[src/rtl/gen_col_if.sv]
// gen_col_if
// Bundles the Toeplitz seed inputs and the generated column into one interface.
// Parameters:
//   N  number of matrix columns, which is the width of rrow0
//   L  number of matrix rows, which is the width of col0 and col
// Signals:
//   rrow0  N bits  first matrix row, rrow0[j] = T[0][j]
//   col0   L bits  first matrix column, col0[L-1-i] = T[i][0]
//   col    L bits  current generated column, col[L-1-i] = T[i][cnt]
// Modports:
//   master  seed loader / column consumer: drives rrow0 and col0, reads col
//   slave   column generator: reads rrow0 and col0, drives col
interface gen_col_if #(
    parameter int N = 256,
    parameter int L = 128
);
    logic [N-1:0] rrow0;
    logic [L-1:0] col0;
    logic [L-1:0] col;

    modport master (
        output rrow0,
        output col0,
        input  col
    );

    modport slave (
        input  rrow0,
        input  col0,
        output col
    );
endinterface

[src/rtl/gen_col.sv]
// gen_col
// Produces one column of an L x N binary Toeplitz matrix per clock.
// The matrix is fully defined by its first column (col0) and first row (rrow0).
// Several instances that share STRIDE and use distinct INDEX values cover all
// columns between them, each instance walking its own interleaved subset.
// Parameters:
//   BS      seed loader word width; N and L must be multiples of it
//   N       matrix columns, power of two
//   L       matrix rows
//   STRIDE  column step per clock, power of two, 1..L, divides N
//   INDEX   first column produced, 0..STRIDE-1
// Ports:
//   clk    rising-edge clock
//   reset  synchronous active-high reset
//   bus    gen_col_if slave: rrow0/col0 seeds in, col out
module gen_col #(
    parameter int BS     = 64,
    parameter int N      = 256,
    parameter int L      = 128,
    parameter int STRIDE = 1,
    parameter int INDEX  = 0
) (
    input  logic      clk,
    input  logic      reset,
    gen_col_if.slave  bus
);
    localparam int CW  = $clog2(N);
    localparam int CW1 = CW + 1;

    // One extra bit so cnt+STRIDE can be compared against N without overflow.
    localparam logic [CW1-1:0] STRIDE_W = CW1'(STRIDE);
    localparam logic [CW1-1:0] N_W      = CW1'(N);
    localparam logic [CW-1:0]  INDEX_W  = CW'(INDEX);

    // Elaboration-time legality checks on the parameter set.
    generate
        if ((N % BS) != 0 || (L % BS) != 0) begin : g_bad_bs
            $error("gen_col: N and L must be multiples of BS");
        end
        if ((N & (N - 1)) != 0) begin : g_bad_n
            $error("gen_col: N must be a power of two");
        end
        if (STRIDE < 1 || STRIDE > L || (STRIDE & (STRIDE - 1)) != 0 || (N % STRIDE) != 0) begin : g_bad_stride
            $error("gen_col: STRIDE must be a power of two in 1..L dividing N");
        end
        if (INDEX < 0 || INDEX >= STRIDE) begin : g_bad_index
            $error("gen_col: INDEX must lie in 0..STRIDE-1");
        end
    endgenerate

    logic [CW-1:0]     cnt;
    logic [CW-1:0]     cnt_d;
    logic [L-1:0]      col_q;
    logic [L-1:0]      col_d;
    logic [L-1:0]      idx_col;
    logic [L-1:0]      shifted;
    logic [CW1-1:0]    cnt_step;
    logic [STRIDE-1:0] new_bits;

    // Column INDEX is a fixed rewiring of the seeds: the top INDEX rows come
    // from rrow0[INDEX..1], everything from the diagonal down is col0 shifted.
    // All indices are constants, so this is wiring only.
    always_comb begin
        idx_col = '0;
        for (int i = 0; i < INDEX; i++) begin
            idx_col[L-1-i] = bus.rrow0[INDEX-i];
        end
        for (int i = INDEX; i < L; i++) begin
            idx_col[L-1-i] = bus.col0[L-1-(i-INDEX)];
        end
    end

    assign cnt_step = {1'b0, cnt} + STRIDE_W;

    // The STRIDE new top bits of the next column are rrow0[cnt+STRIDE .. cnt+1].
    // On a wrap step this select may fall outside rrow0, but its value is
    // discarded there because the index column is loaded instead.
    assign new_bits = bus.rrow0[cnt_step[CW-1:0] -: STRIDE];

    // Moving STRIDE columns right pushes every row down by STRIDE.
    generate
        if (STRIDE < L) begin : g_shift
            assign shifted = {new_bits, col_q[L-1:STRIDE]};
        end else begin : g_replace
            assign shifted = new_bits;
        end
    endgenerate

    always_comb begin
        cnt_d = cnt;
        col_d = col_q;
        if (cnt_step >= N_W) begin
            cnt_d = INDEX_W;
            col_d = idx_col;
        end else begin
            cnt_d = cnt_step[CW-1:0];
            col_d = shifted;
        end
    end

    always_ff @(posedge clk) begin
        if (reset) begin
            cnt   <= INDEX_W;
            col_q <= idx_col;
        end else begin
            cnt   <= cnt_d;
            col_q <= col_d;
        end
    end

    assign bus.col = col_q;
endmodule

[src/flat_wrapper.sv]
// flat-port wrapper written by rule: the top's interface ports become plain ports
module gen_col_flat 
#(
    parameter int BS     = 64,
    parameter int N      = 256,
    parameter int L      = 128,
    parameter int STRIDE = 1,
    parameter int INDEX  = 0
)
  (clk, reset, bus_rrow0, bus_col0, bus_col);
  gen_col_if #(.N(N), .L(L)) bus_i ();
  input  logic clk;
  input  logic reset;
  input wire logic [$bits(bus_i.rrow0)-1:0] bus_rrow0;
  input wire logic [$bits(bus_i.col0)-1:0] bus_col0;
  output wire logic [$bits(bus_i.col)-1:0] bus_col;
  assign bus_i.rrow0 = bus_rrow0;
  assign bus_i.col0 = bus_col0;
  assign bus_col = bus_i.col;
  gen_col #(.BS(BS), .N(N), .L(L), .STRIDE(STRIDE), .INDEX(INDEX)) u_core (.clk(clk), .reset(reset), .bus(bus_i));
endmodule
[config.mk]
export PLATFORM = asap7
export DESIGN_NAME = gen_col_flat
export DESIGN_NICKNAME = d
export VERILOG_FILES = /design/src/rtl/gen_col_if.sv /design/src/rtl/gen_col.sv /design/src/flat_wrapper.sv
export SDC_FILE = /design/constraint.sdc
export NUM_CORES = 1
export LEC_CHECK = 0
export ABC_AREA = 1
export BUFFER_PORTS_ARGS = -buffer_cell BUFx2_ASAP7_75t_R
export CORE_ASPECT_RATIO = 1.1
export CORE_MARGIN = 1
export CORE_UTILIZATION = 40
export CORNER = WC
export DETAILED_ROUTE_END_ITERATION = 8
export MAX_ROUTING_LAYER = M5
export PLACE_DENSITY = 0.72
export SYNTH_ARGS = -nofsm -noshare
export SYNTH_HDL_FRONTEND = slang
export SYNTH_SLANG_ARGS = --single-unit
export TNS_END_PERCENT = 10
[constraint.sdc]
# times in ps, capacitances in fF
create_clock -name clk -period 850 [get_ports clk]
set_clock_uncertainty 10 [all_clocks]
set_input_delay 127.5 -clock clk [delete_from_list [all_inputs] [get_ports clk]]
set_output_delay 127.5 -clock clk [all_outputs]
set_load 1 [all_outputs]
Word-level counts from Yosys, hierarchy flattened
Cells that the tools add are included.
{"block": "classes", "n_lt_le_gt_ge": 1, "add_sub_neg": 1, "n_mux": 2, "reduce_logical": 1, "shift": 1}
{"cell": "128-bit 2-to-1 mux", "count": 2}
{"cell": "256-bit by 9-bit indexed part select with 1-bit output", "count": 1}
{"cell": "8-bit by 1-bit adder with 9-bit output (second input constant)", "count": 1}
{"cell": "9-bit >= comparator (second input constant)", "count": 1}
{"cell": "2-bit OR reduction", "count": 1}
{"block": "totals", "wordCells": 8, "register_bits": 136, "in_bits": 386, "output_inout_bits": 128}

Logic depth before layout (Yosys ltp)
Gate-level depths: netlist of run 1.
{"block": "logic_depth", "word_depth": 4, "mapped_depth": 14, "mapped_depth_nobuf": 13}

Least setup slack after synthesis of run 1
OpenSTA, ideal clock, no wires.
{"block": "synth_timing", "path_kind": "reg-to-reg", "startpoint": "register u_core.cnt[1]", "endpoint": "register u_core.col_q[127] (netlist: u_core.bus.col[127])", "stages_incl_launch_ff": 15, "setup_slack_ps": 353.7, "arrival_time_ps": 456.7, "period_less_slack_ps": 496.3, "path_buffers": 3, "path_cell_list": "DFFHQNx1 BUFx6f INVx2 AOI21x1 BUFx4f NOR2x2 BUFx12f OAI21x1 AOI21x1 OAI21x1 AOI21x1 OAI21x1 NAND2x1 AOI21x1 NAND2x2"}
{"block": "synth_via", "elab_chain_len": 4, "elab_cells_between_ends": 5, "classes_between": "add/sub (1); order compare (1); shift (1); mux (2)"}
{"element": "start, declared", "line": "gen_col.sv:51", "text": "logic [CW-1:0] cnt;"}
{"element": "start signal, assigned", "line": "gen_col.sv:106", "text": "cnt <= cnt_d;"}
{"element": "8-bit by 1-bit adder with 9-bit output *", "line": "gen_col.sv:73", "text": "assign cnt_step = {1'b0, cnt} + STRIDE_W;"}
{"element": "256-bit by 9-bit indexed part select with 1-bit output / 9-bit >= comparator (equally long branches)", "line": "gen_col.sv:78, gen_col.sv:92"}
{"element": "128-bit 2-to-1 mux *", "line": "gen_col.sv:92", "text": "if (cnt_step >= N_W) begin"}
{"element": "128-bit 2-to-1 mux *", "line": "gen_col.sv:102", "text": "if (reset) begin"}
{"element": "end signal, assigned", "line": "gen_col.sv:104", "text": "col_q <= idx_col;"}
{"element": "end signal, assigned", "line": "gen_col.sv:107", "text": "col_q <= col_d;"}
{"element": "end, declared", "line": "gen_col.sv:53", "text": "logic [L-1:0] col_q;"}
Mark *: on every way between the ends. The rest lies on a longest branch, timed or not.
A chain may end at the register's enable or synchronous reset.

Final worst setup path of run 1
{"block": "layout_timing", "startpoint": "register u_core.cnt[0]", "endpoint": "register u_core.col_q[127] (netlist: u_core.bus.col[127])"}
Same word-level chain as after synthesis.

==> summary.md, run 1 <==
| Metric | Value |
|---|---|
| Initial DRC Count | `between 150 and 200` |
| CTS Hold Bufs | `0` |
| Top-count cell post-synth | `AO21x1` |
| Int Pwr | `about 0.32 mW` |
| Worst VDD drop | `around 3100 uV` |
| Reg power frac | `37.6%` |
| Worst path required time | `940 ps` |
| Crit. End Element | `flop` |
| Clk buf depth | `2` |
| Htree depth | `4` |
| Die height | `about 20 um` |
| Syn Inst Count | `between 1000 and 1500` |
| Final hold violations | `0` |
| Hold Path Class | `in -> reg` |
| Vias/cell | `roughly 6.4` |
| Crit Path Class | `reg -> reg` |
| Max Clock Freq | `approximately 1.4 GHz` |
| Dpl cells | `between 1500 and 2000` |
| Largest net degree at the start of global routing | `between 80 and 90` |
| Yosys warns | `1` |
| Mean Syn Cell Area | `approximately 0.12 um^2` |
| GRT Residual Overflow | `0` |
| Fin crit period | `between 700 and 800 ps` |
| DRT M2 WL | `between 1000 and 1500 um` |
| Number of placed I/O pins | `just over 500` |
| Clock Power Share | `roughly a third` |
| CTS tree | `built` |
| Netlist Area Pre-Place | `123 um^2` |
| Psw | `about 0.14 mW` |
| Post-Syn Nets | `1444` |
| Max-slew headroom | `13.9%` |
| Number of port buffers | `slightly above 500` |
| Sw Share | `30.3%` |
| Vias in the first global route | `between 10000 and 15000` |
| Pwr Density | `between 2000 and 3000 nW/um^2` |
| Area Growth Syn to Fin | `34.0%` |
| Clock slew at reported path FFs | `between 20 and 25 ps` |
| Die Footprint | `between 300 and 400 um^2` |
| Starting Density | `between 40% and 50%` |
| Share of the synthesized area in the top cell type | `around 32%` |
| Routed wire per std cell | `~2.2 um` |
| CTS Buf Count | `17` |
| Initial DRT Pass Iterations | `4` |
| Routed wl M4 | `roughly 550 um` |
| Post-route clock period utilization | `~83%` |
| FP Rows | `67` |
| Startpoint Class | `flop` |
| Biggest area consumer among synthesized cells | `DFFHQNx1` |
| Clk Latency, worst-skew pair | `between 100 and 150 ps` |
| ANT nets after route | `0` |
| GRT Overall Usage | `15.2%` |
| Setup violators final | `0` |
| Dpl ws | `158 ps` |
| Post-Route WL | `~3700 um` |
| Total of max-cap violations | `0` |
| M3 Routed Length | `between 1500 and 2000 um` |
| Final worst slack | `roughly 150 ps` |
| RSZ-0062 raised after global routing | `false` |
| PnR Total Power | `between 0.4 and 0.5 mW` |
| Netlist cell types | `29` |
| Comb pwr share | `slightly above 30%` |
| Worst Max-Slew Pin Slew | `276 ps` |
| Routability cong. | `0.639` |
| Share of cells above drive strength 1 | `between 30% and 40%` |
| HPWL after DPL | `between 3000 and 4000 um` |
| First-pass GRT wire length | `5540 um` |
| Top FF cell, synth | `DFFHQNx1` |
| Asr flop ratio synth | `0%` |
| Layout net count | `about 1900` |
| Synth top cells by count | `AO21x1 (173), INVx1 (168), NOR2x1 (156)` |
| Status | `finished, final reports clean` |
| Core area | `roughly 300 um^2` |
| Hold slack final | `~21 ps` |
| Root buffer cell | `BUFx4` |
| Die width | `18.7 um` |
| DRC | `0` |
| Arrival time worst endpoint | `about 790 ps` |
| Vias post-DR | `~11000` |
| Fin cells | `1682` |
| Post-CTS resize count | `0` |
| CP Max Fanout | `34` |
| Sink Count | `approximately 140` |
| Pins over their slew limit | `0` |
| Dominant cells by area after synthesis | `DFFHQNx1 (32%), AO21x1 (12%), NOR2x1 (11%), NAND2x1 (7.7%), AOI21x1 (6.7%)` |
| R2r setup slk | `about 150 ps` |
| Register area share after synthesis | `between 30% and 40%` |
| Fin Setup TNS | `0 ps` |
| Pleak | `1810 nW` |
| Antenna diodes | `0` |
| Synth Register Bits | `approximately 140` |
| Post-CTS Setup Inserts | `0` |
## area by class of cell
class                           count  area (um^2)
Fill cell                        1677          137
Inverter                          172         7.65
Multi-Input combinational cell    677         68.7
Clock inverter                      7        0.642
Tap cell                          134         3.91
Sequential cell                   136         39.7
Timing Repair Buffer              531         39.0
Clock buffer                       25         4.61
## placed cells by master, fill, tap and decap left out, types with 7 or more instances in the layout
master / netlist / layout
AND2x2: 8 / 8
AO21x1: 173 / 172
AOI22x1: 47 / 47
AOI21x1: 70 / 70
BUFx2: 46 / 525
INVx1: 168 / 168
BUFx10: 0 / 20
NAND3x1: 7 / 7
NAND2x1: 108 / 108
NOR2x1: 156 / 156
DFFHQNx1: 136 / 134
OAI21x1: 67 / 67
OAI22x1: 13 / 13
## cells by family after synthesis
family / Yosys count / share of synthesized area (%)
compound gates: 372 / 32.7
xor+xnor: 5 / 0.654
buf+inv: 245 / 11.6
flops: 136 / 32.4
simple gates: 300 / 22.7
## final timing paths
kind,startpoint,end,cells after the start
setup / recovery,u_core.cnt[0],u_core.bus.col[127],10
hold / removal,reset,u_core.cnt[6],2
setup reg to reg,u_core.cnt[0],u_core.bus.col[127],10
hold reg to reg,u_core.bus.col[69],u_core.bus.col[68],2
## flip-flops by register name (all words and copies together), names as in the netlist
| signal | count |
|---|---|
| u_core.bus.col | 128 |
| u_core.cnt | 8 |
## power by group through the flow
stage                     sequential [mW]  combinational [mW]  clock, mW
after floorplan                     0.176              0.0933          0
after global placement              0.179               0.139          0
after detailed placement            0.179               0.140          0
after CTS                           0.175               0.141      0.152
after global routing                0.175               0.147      0.156
final                               0.175               0.140      0.150
## metal layers
layer,part of all wire (%),track usage [%]
M4,15,6.03
M3,42,21.4
M2,35,25.2
M6,0,-
M5,7.7,5.15
M7,0,-
## through the flow
stage	util (%)	area, um^2
final	54.6	164
after global routing	54.6	164
after CTS	54.6	164
after floorplan	-	123
after global placement	52.8	159
after detailed placement	52.8	159
## worst max-delay path: stages (launching register included)
cell and delay, ps:
DFFHQNx3 165, AND2x2 169, BUFx3 116, AOI22x1 39, AOI21x1 27, OAI21x1 21, AOI21x1 30, OAI21x1 21
AOI21x1 25, OAI21x1 22, NAND2x2 21
Power figures use the tool's default switching activity.
==> inputs of run 2 (changes only) <==
clock period = 719 ps   (was 850 ps; I/O delays follow)
==> summary.md, run 2 (synthesis results as in run 1) <==
| Metric | Value |
|---|---|
| Routability cong. | `0.651 (+2.0%)` |
| Routed wl M4 | `556 um (+0.91%)` |
| Total of max-cap violations | `0 (unchanged)` |
| Crit. End Element | `flop` |
| Die height | `20.4 um (unchanged)` |
| RR Startpoint | `u_core.cnt[0]` |
| Dpl cells | `1661 (+0.67%)` |
| Number of flip-flops in the largest register | `128 (unchanged)` |
| ANT nets after route | `0 (unchanged)` |
| Crit Path Class | `reg -> reg` |
| Share of cells above drive strength 1 | `43.1% (+4.7 points)` |
| GRT Residual Overflow | `0 (unchanged)` |
| Antenna diodes | `0 (unchanged)` |
| Core area | `301 um^2 (unchanged)` |
| Reg2Reg Depth | `11 (+1)` |
| Vias/cell | `6.32 (-0.76%)` |
| Pleak | `1960 nW (+8.1%)` |
| CP Max Fanout | `38 (+12%)` |
| Htree depth | `4 (unchanged)` |
| Crit path to | `u_core.bus.col[127]` |
| Worst Max-Slew Pin Slew | `266 ps (-9.21 ps)` |
| Initial DRT Pass Iterations | `3 (-1)` |
| Post-route clock period utilization | `83.3% (+0.67 points)` |
| R2r setup slk | `120 ps (-28 ps)` |
| DRC | `0 (unchanged)` |
| Die Footprint | `380 um^2 (unchanged)` |
| Fin Setup TNS | `0 ps (unchanged)` |
| Initial DRC Count | `156 (-10%)` |
| Max Clock Freq | `1.67 GHz (+17%)` |
| Clk buf depth | `2 (unchanged)` |
| Pwr Density | `3320 nW/um^2 (+18%)` |
| Largest net degree at the start of global routing | `71 (-17%)` |
| Sink Count | `136 (unchanged)` |
| Most common cell after layout, fill and taps aside | `BUFx2` |
| Area Growth Syn to Fin | `42.4%` |
| Routed wire per std cell | `2.16 um (-2.8%)` |
| Max-slew headroom | `16.8% (+2.9 points)` |
| RSZ-0062 raised after global routing | `false` |
| Number of placed I/O pins | `514 (unchanged)` |
| Commonest non-fill, non-tap cells in the layout | `BUFx2 (651), AO21x1 (172), INVx1 (168)` |
| Fin cells | `1810 (+7.6%)` |
| Hold Path Class | `in -> reg` |
| Die width | `18.7 um (unchanged)` |
| Startpoint Class | `flop` |
| CTS tree | `built` |
| HPWL after DPL | `3180 um (+1.3%)` |
| DRT M2 WL | `1380 um (+4.2%)` |
| Vias in the first global route | `10400 (+0.55%)` |
| Worst path required time | `813 ps (-126 ps)` |
| Arrival time worst endpoint | `694 ps (-99 ps)` |
| CTS Buf Count | `17 (unchanged)` |
| Layout net count | `2050 (+6.7%)` |
| Fin crit period | `599 ps (-103 ps)` |
| FP Rows | `67 (unchanged)` |
| GRT Overall Usage | `15.3% (+0.051 points)` |
| Highest Signal Layer | `M5` |
| Final hold violations | `0 (unchanged)` |
| Status | `finished, final reports clean` |
| Vias post-DR | `11400 (+6.8%)` |
| Clk Latency, worst-skew pair | `128 ps (+4 ps)` |
| Post-Route WL | `3920 um (+4.6%)` |
| R2R Path End | `u_core.bus.col[127]` |
| Pins over their slew limit | `0 (unchanged)` |
| Setup violators final | `0 (unchanged)` |
| First-pass GRT wire length | `5560 um (+0.20%)` |
| Worst VDD drop | `2410 uV (-21%)` |
| M3 Routed Length | `1710 um (+8.2%)` |
| Root buffer cell | `BUFx4` |
| Clock slew at reported path FFs | `23 ps (about the same)` |
| Worst Setup SP | `u_core.cnt[0]` |
| Post-CTS resize count | `0 (unchanged)` |
| Starting Density | `40.7% (unchanged)` |
| Number of port buffers | `513 (unchanged)` |
-- run 2: changes by cell type in the layout (fill, tap and decap cells not counted), sizes merged --
cell	change
INV	-1
BUF	+129
-- run 2: worst min-delay path by stage --
stage,end,cells after the start,from,slack (ps)
after floorplan,u_core.bus.col[100],2,u_core.bus.col[101],92
after global placement,u_core.bus.col[76],2,u_core.bus.col[77],94
after detailed placement,u_core.bus.col[88],2,u_core.bus.col[89],96
after CTS,u_core.bus.col[98],2,bus_col0[98],0.9
after global routing,u_core.bus.col[21],2,bus_col0[21],0.2
final,u_core.bus.col[4],2,bus_col0[4],10
-- run 2: routing by layer --
metal / up-vias / global-route usage [%]
M1: 4602 / -
M2: 5673 / 25.3
M3: 921 / 21.5
M4: 243 / 5.97
M5: 0 / 5.12
M6: 0 / -
M7: - / -
-- run 2: report_power, final --
| part | total [mW] | switching, mW | leakage [nW] | internal [mW] |
|---|---|---|---|---|
| Sequential | 0.206 | 0.0126 | 415 | 0.193 |
| Clock | 0.198 | 0.0716 | 120 | 0.126 |
| Combinational | 0.176 | 0.0871 | 1430 | 0.0877 |
| Total | 0.580 | 0.171 | 1960 | 0.407 |
-- run 2: area by class of cell --
type | count | area, um^2
Inverter | 172 | 7.65
Multi-Input combinational cell | 677 | 68.7
Timing Repair Buffer | 660 | 48.6
Clock buffer | 25 | 5.35
Sequential cell | 136 | 39.7
Clock inverter | 6 | 0.539
Tap cell | 134 | 3.91
Fill cell | 1528 | 126
-- run 2: what timing repair did --
item / 4_1_cts / 5_1_grt
hold buffers: 1 / 117
endpoints found under the hold margin: 1 / 117
setup buffers: 0 / 0
-- run 2: stage by stage --
stage | cell area, um^2 | worst slack (ps) | hold WS [ps] | total power, mW | utilization, %
final | 175 | 120 | 9.50 | 0.580 | 58.0
after global routing | 175 | 98.1 | 0.227 | 0.598 | 58.0
after CTS | 166 | 110 | 0.891 | 0.573 | 55.2
after detailed placement | 160 | 112 | 96.2 | 0.377 | 53.2
after global placement | 160 | 112 | 94.3 | 0.376 | 53.2
after floorplan | 123 | 223 | 92.5 | 0.318 | -
-- run 2: critical path, stage by stage (launching register included) --
cell      delay (ps)
DFFHQNx3         142
NOR2x2            40
BUFx3            124
AO22x1            81
OAI21x1           18
AOI21x1           26
NOR2x1            26
NOR2x1            22
OAI21x1           17
NAND2x1           25
AOI21x1           23
NAND2x2           17
==> inputs of run 3 (changes only) <==
PLACE_DENSITY = 0.75   (was 0.72)
clock period = 526 ps   (was 719 ps; I/O delays follow)
==> summary.md, run 3 (synthesis results as in run 1) <==
| Metric | Value |
|---|---|
| GRT Overall Usage | `17.3% (+2.0 points)` |
| Dpl ws | `9.51 ps (-103 ps)` |
| CTS tree | `built` |
| Worst VDD drop | `4250 uV (+76%)` |
| Most common cell on crit path | `AO21x1` |
| Die width | `18.7 um (unchanged)` |
| PnR Total Power | `0.815 mW (+40%)` |
| Post-CTS Setup Inserts | `0 (unchanged)` |
| CP Cell Sequence | `BUFx6f, XNOR2x2, BUFx2, AO21x1, AO21x1, AO21x1, NAND2x1, NAND2x1, AOI21x1, OAI21x1, NAND2x2` |
| RSZ-0062 raised after global routing | `false` |
| Crit path buffers/inverters | `2 (+1)` |
| Dpl cells | `1708 (+2.8%)` |
| Critical path's top delay family | `compound AO/OA/AOI/OAI gates` |
| Max Clock Freq | `1.93 GHz (+16%)` |
| Final hold violations | `0 (unchanged)` |
| Htree depth | `4 (unchanged)` |
| Routability cong. | `0.662 (+1.6%)` |
| Max-slew headroom | `59.3% (+42 points)` |
| Vias/cell | `6.53 (+3.4%)` |
| Number of port buffers | `513 (unchanged)` |
| Number of placed I/O pins | `514 (unchanged)` |
| Design Area, Final | `188 um^2 (+7.6%)` |
| M3 Routed Length | `2140 um (+25%)` |
| HPWL after DPL | `3370 um (+6.2%)` |
| Root buffer cell | `BUFx4` |
| CP max-delay cell | `DFFHQNx3` |
| Pleak | `2190 nW (+12%)` |
| GRT Residual Overflow | `0 (unchanged)` |
| ANT nets after route | `0 (unchanged)` |
| Fin cells | `1956 (+8.1%)` |
| First-pass GRT wire length | `6320 um (+14%)` |
| Placed Area | `166 um^2 (+3.7%)` |
| Number of flip-flops in the largest register | `128 (unchanged)` |
| Fin Setup TNS | `0 ps (unchanged)` |
| Pwr Density | `4340 nW/um^2 (+31%)` |
| Area Growth Syn to Fin | `53.2%` |
| Arrival time worst endpoint | `608 ps (-86 ps)` |
| Crit Path Class | `reg -> reg` |
| Crit. End Element | `flop` |
| Largest net degree at the start of global routing | `35 (-51%)` |
| Clock slew at reported path FFs | `22 ps (about the same)` |
| Vias post-DR | `12800 (+12%)` |
| DRC | `0 (unchanged)` |
| Vias in the first global route | `11900 (+14%)` |
| Post-route clock period utilization | `98.4% (+15 points)` |
| DRT M2 WL | `1400 um (+2.0%)` |
| Post-Route WL | `4540 um (+16%)` |
| CP Max Fanout | `7 (-82%)` |
| Final worst slack | `8.66 ps (-111 ps)` |
| Clk buf depth | `2 (unchanged)` |
| Worst Max-Slew Pin Slew | `130 ps (-136 ps)` |
| Pins over their slew limit | `0 (unchanged)` |
| Share of cells above drive strength 1 | `47.7% (+4.6 points)` |
| Total of max-cap violations | `0 (unchanged)` |
| Layout net count | `2196 (+7.1%)` |
| Status | `finished, final reports clean` |
| Hold Path Class | `in -> reg` |
| Fin crit period | `517 ps (-81.9 ps)` |
| Starting Density | `40.7% (unchanged)` |
| Largest stage delay, worst path | `126 ps (-17 ps)` |
| Core area | `301 um^2 (unchanged)` |
| Initial DRT Pass Iterations | `4 (+1)` |
| Antenna diodes | `0 (unchanged)` |
| Worst path required time | `616 ps (-197 ps)` |
| Sink Count | `136 (unchanged)` |
| Commonest non-fill, non-tap cells in the layout | `BUFx2 (758), AO21x1 (172), INVx1 (168)` |
| Die Footprint | `380 um^2 (unchanged)` |
| Die height | `20.4 um (unchanged)` |
| Setup violators final | `0 (unchanged)` |
| Startpoint Class | `flop` |
| FP Rows | `67 (unchanged)` |
| Clk Latency, worst-skew pair | `124 ps (-4 ps)` |
| Most common cell after layout, fill and taps aside | `BUFx2` |
| Initial DRC Count | `268 (+72%)` |
| Routed wl M4 | `731 um (+31%)` |
| CTS Buf Count | `17 (unchanged)` |
| Routed wire per std cell | `2.32 um (+7.2%)` |
-- run 3: cell count changes in the layout (fill, tap and decap cells not counted), moves of 2 or more --
cell / before / now
BUFx12f: 0 / 2
INVx3: 4 / 1
BUFx6f: 5 / 36
BUFx3: 4 / 14
BUFx2: 651 / 758
-- run 3: where the power goes --
| part | switching, mW | internal (mW) | total, mW |
|---|---|---|---|
| combinational | 0.130 | 0.138 | 0.269 |
| sequential | 0.0176 | 0.264 | 0.282 |
| clock | 0.0956 | 0.168 | 0.263 |
-- run 3: tightest hold or removal path: stages --
cell	delay, ps
BUFx2	23
BUFx2	27
AO21x1	31
-- run 3: layout make-up --
class / instances / area (um^2)
well taps: 134 / 3.91
inverters: 172 / 7.65
flip-flops and latches: 136 / 39.7
repair buffers: 806 / 62.0
multi-input cells: 677 / 68.8
fillers: 1342 / 113
clock buffers: 29 / 5.45
clock inverters: 2 / 0.204
-- run 3: routing by layer --
layer  track usage (%)  up-vias  share of wire [%]
M1                   -     4894                  -
M7                   -        -                  0
M4                6.23      245                 16
M2                27.6     6424                 31
M3                26.8     1217                 47
M6                   -        0                  0
M5                4.25        0                5.7
-- run 3: metrics by stage --
stage,hold WS [ps],utilization [%]
final,7.15,62.4
after global routing,-1.41,62.4
after CTS,0.0448,60.6
after detailed placement,94.7,55.1
after global placement,93.4,55.1
after floorplan,64.2,-
-- run 3: path summary, 6_finish.rpt --
check | start | endpoint | slack (ps) | cells past startpoint
max | u_core.cnt[1] | u_core.bus.col[127] | 9 | 11
min reg2reg | u_core.bus.col[47] | u_core.bus.col[46] | 89 | 2
max reg2reg | u_core.cnt[1] | u_core.bus.col[127] | 9 | 11
min | bus_col0[62] | u_core.bus.col[62] | 7 | 3
-- run 3: timing repair --
action / in CTS / in global routing
gates resized for setup: 0 / 10
setup endpoints to repair: 0 / 1
endpoints found under the hold margin: 129 / 67
hold buffers: 150 / 67
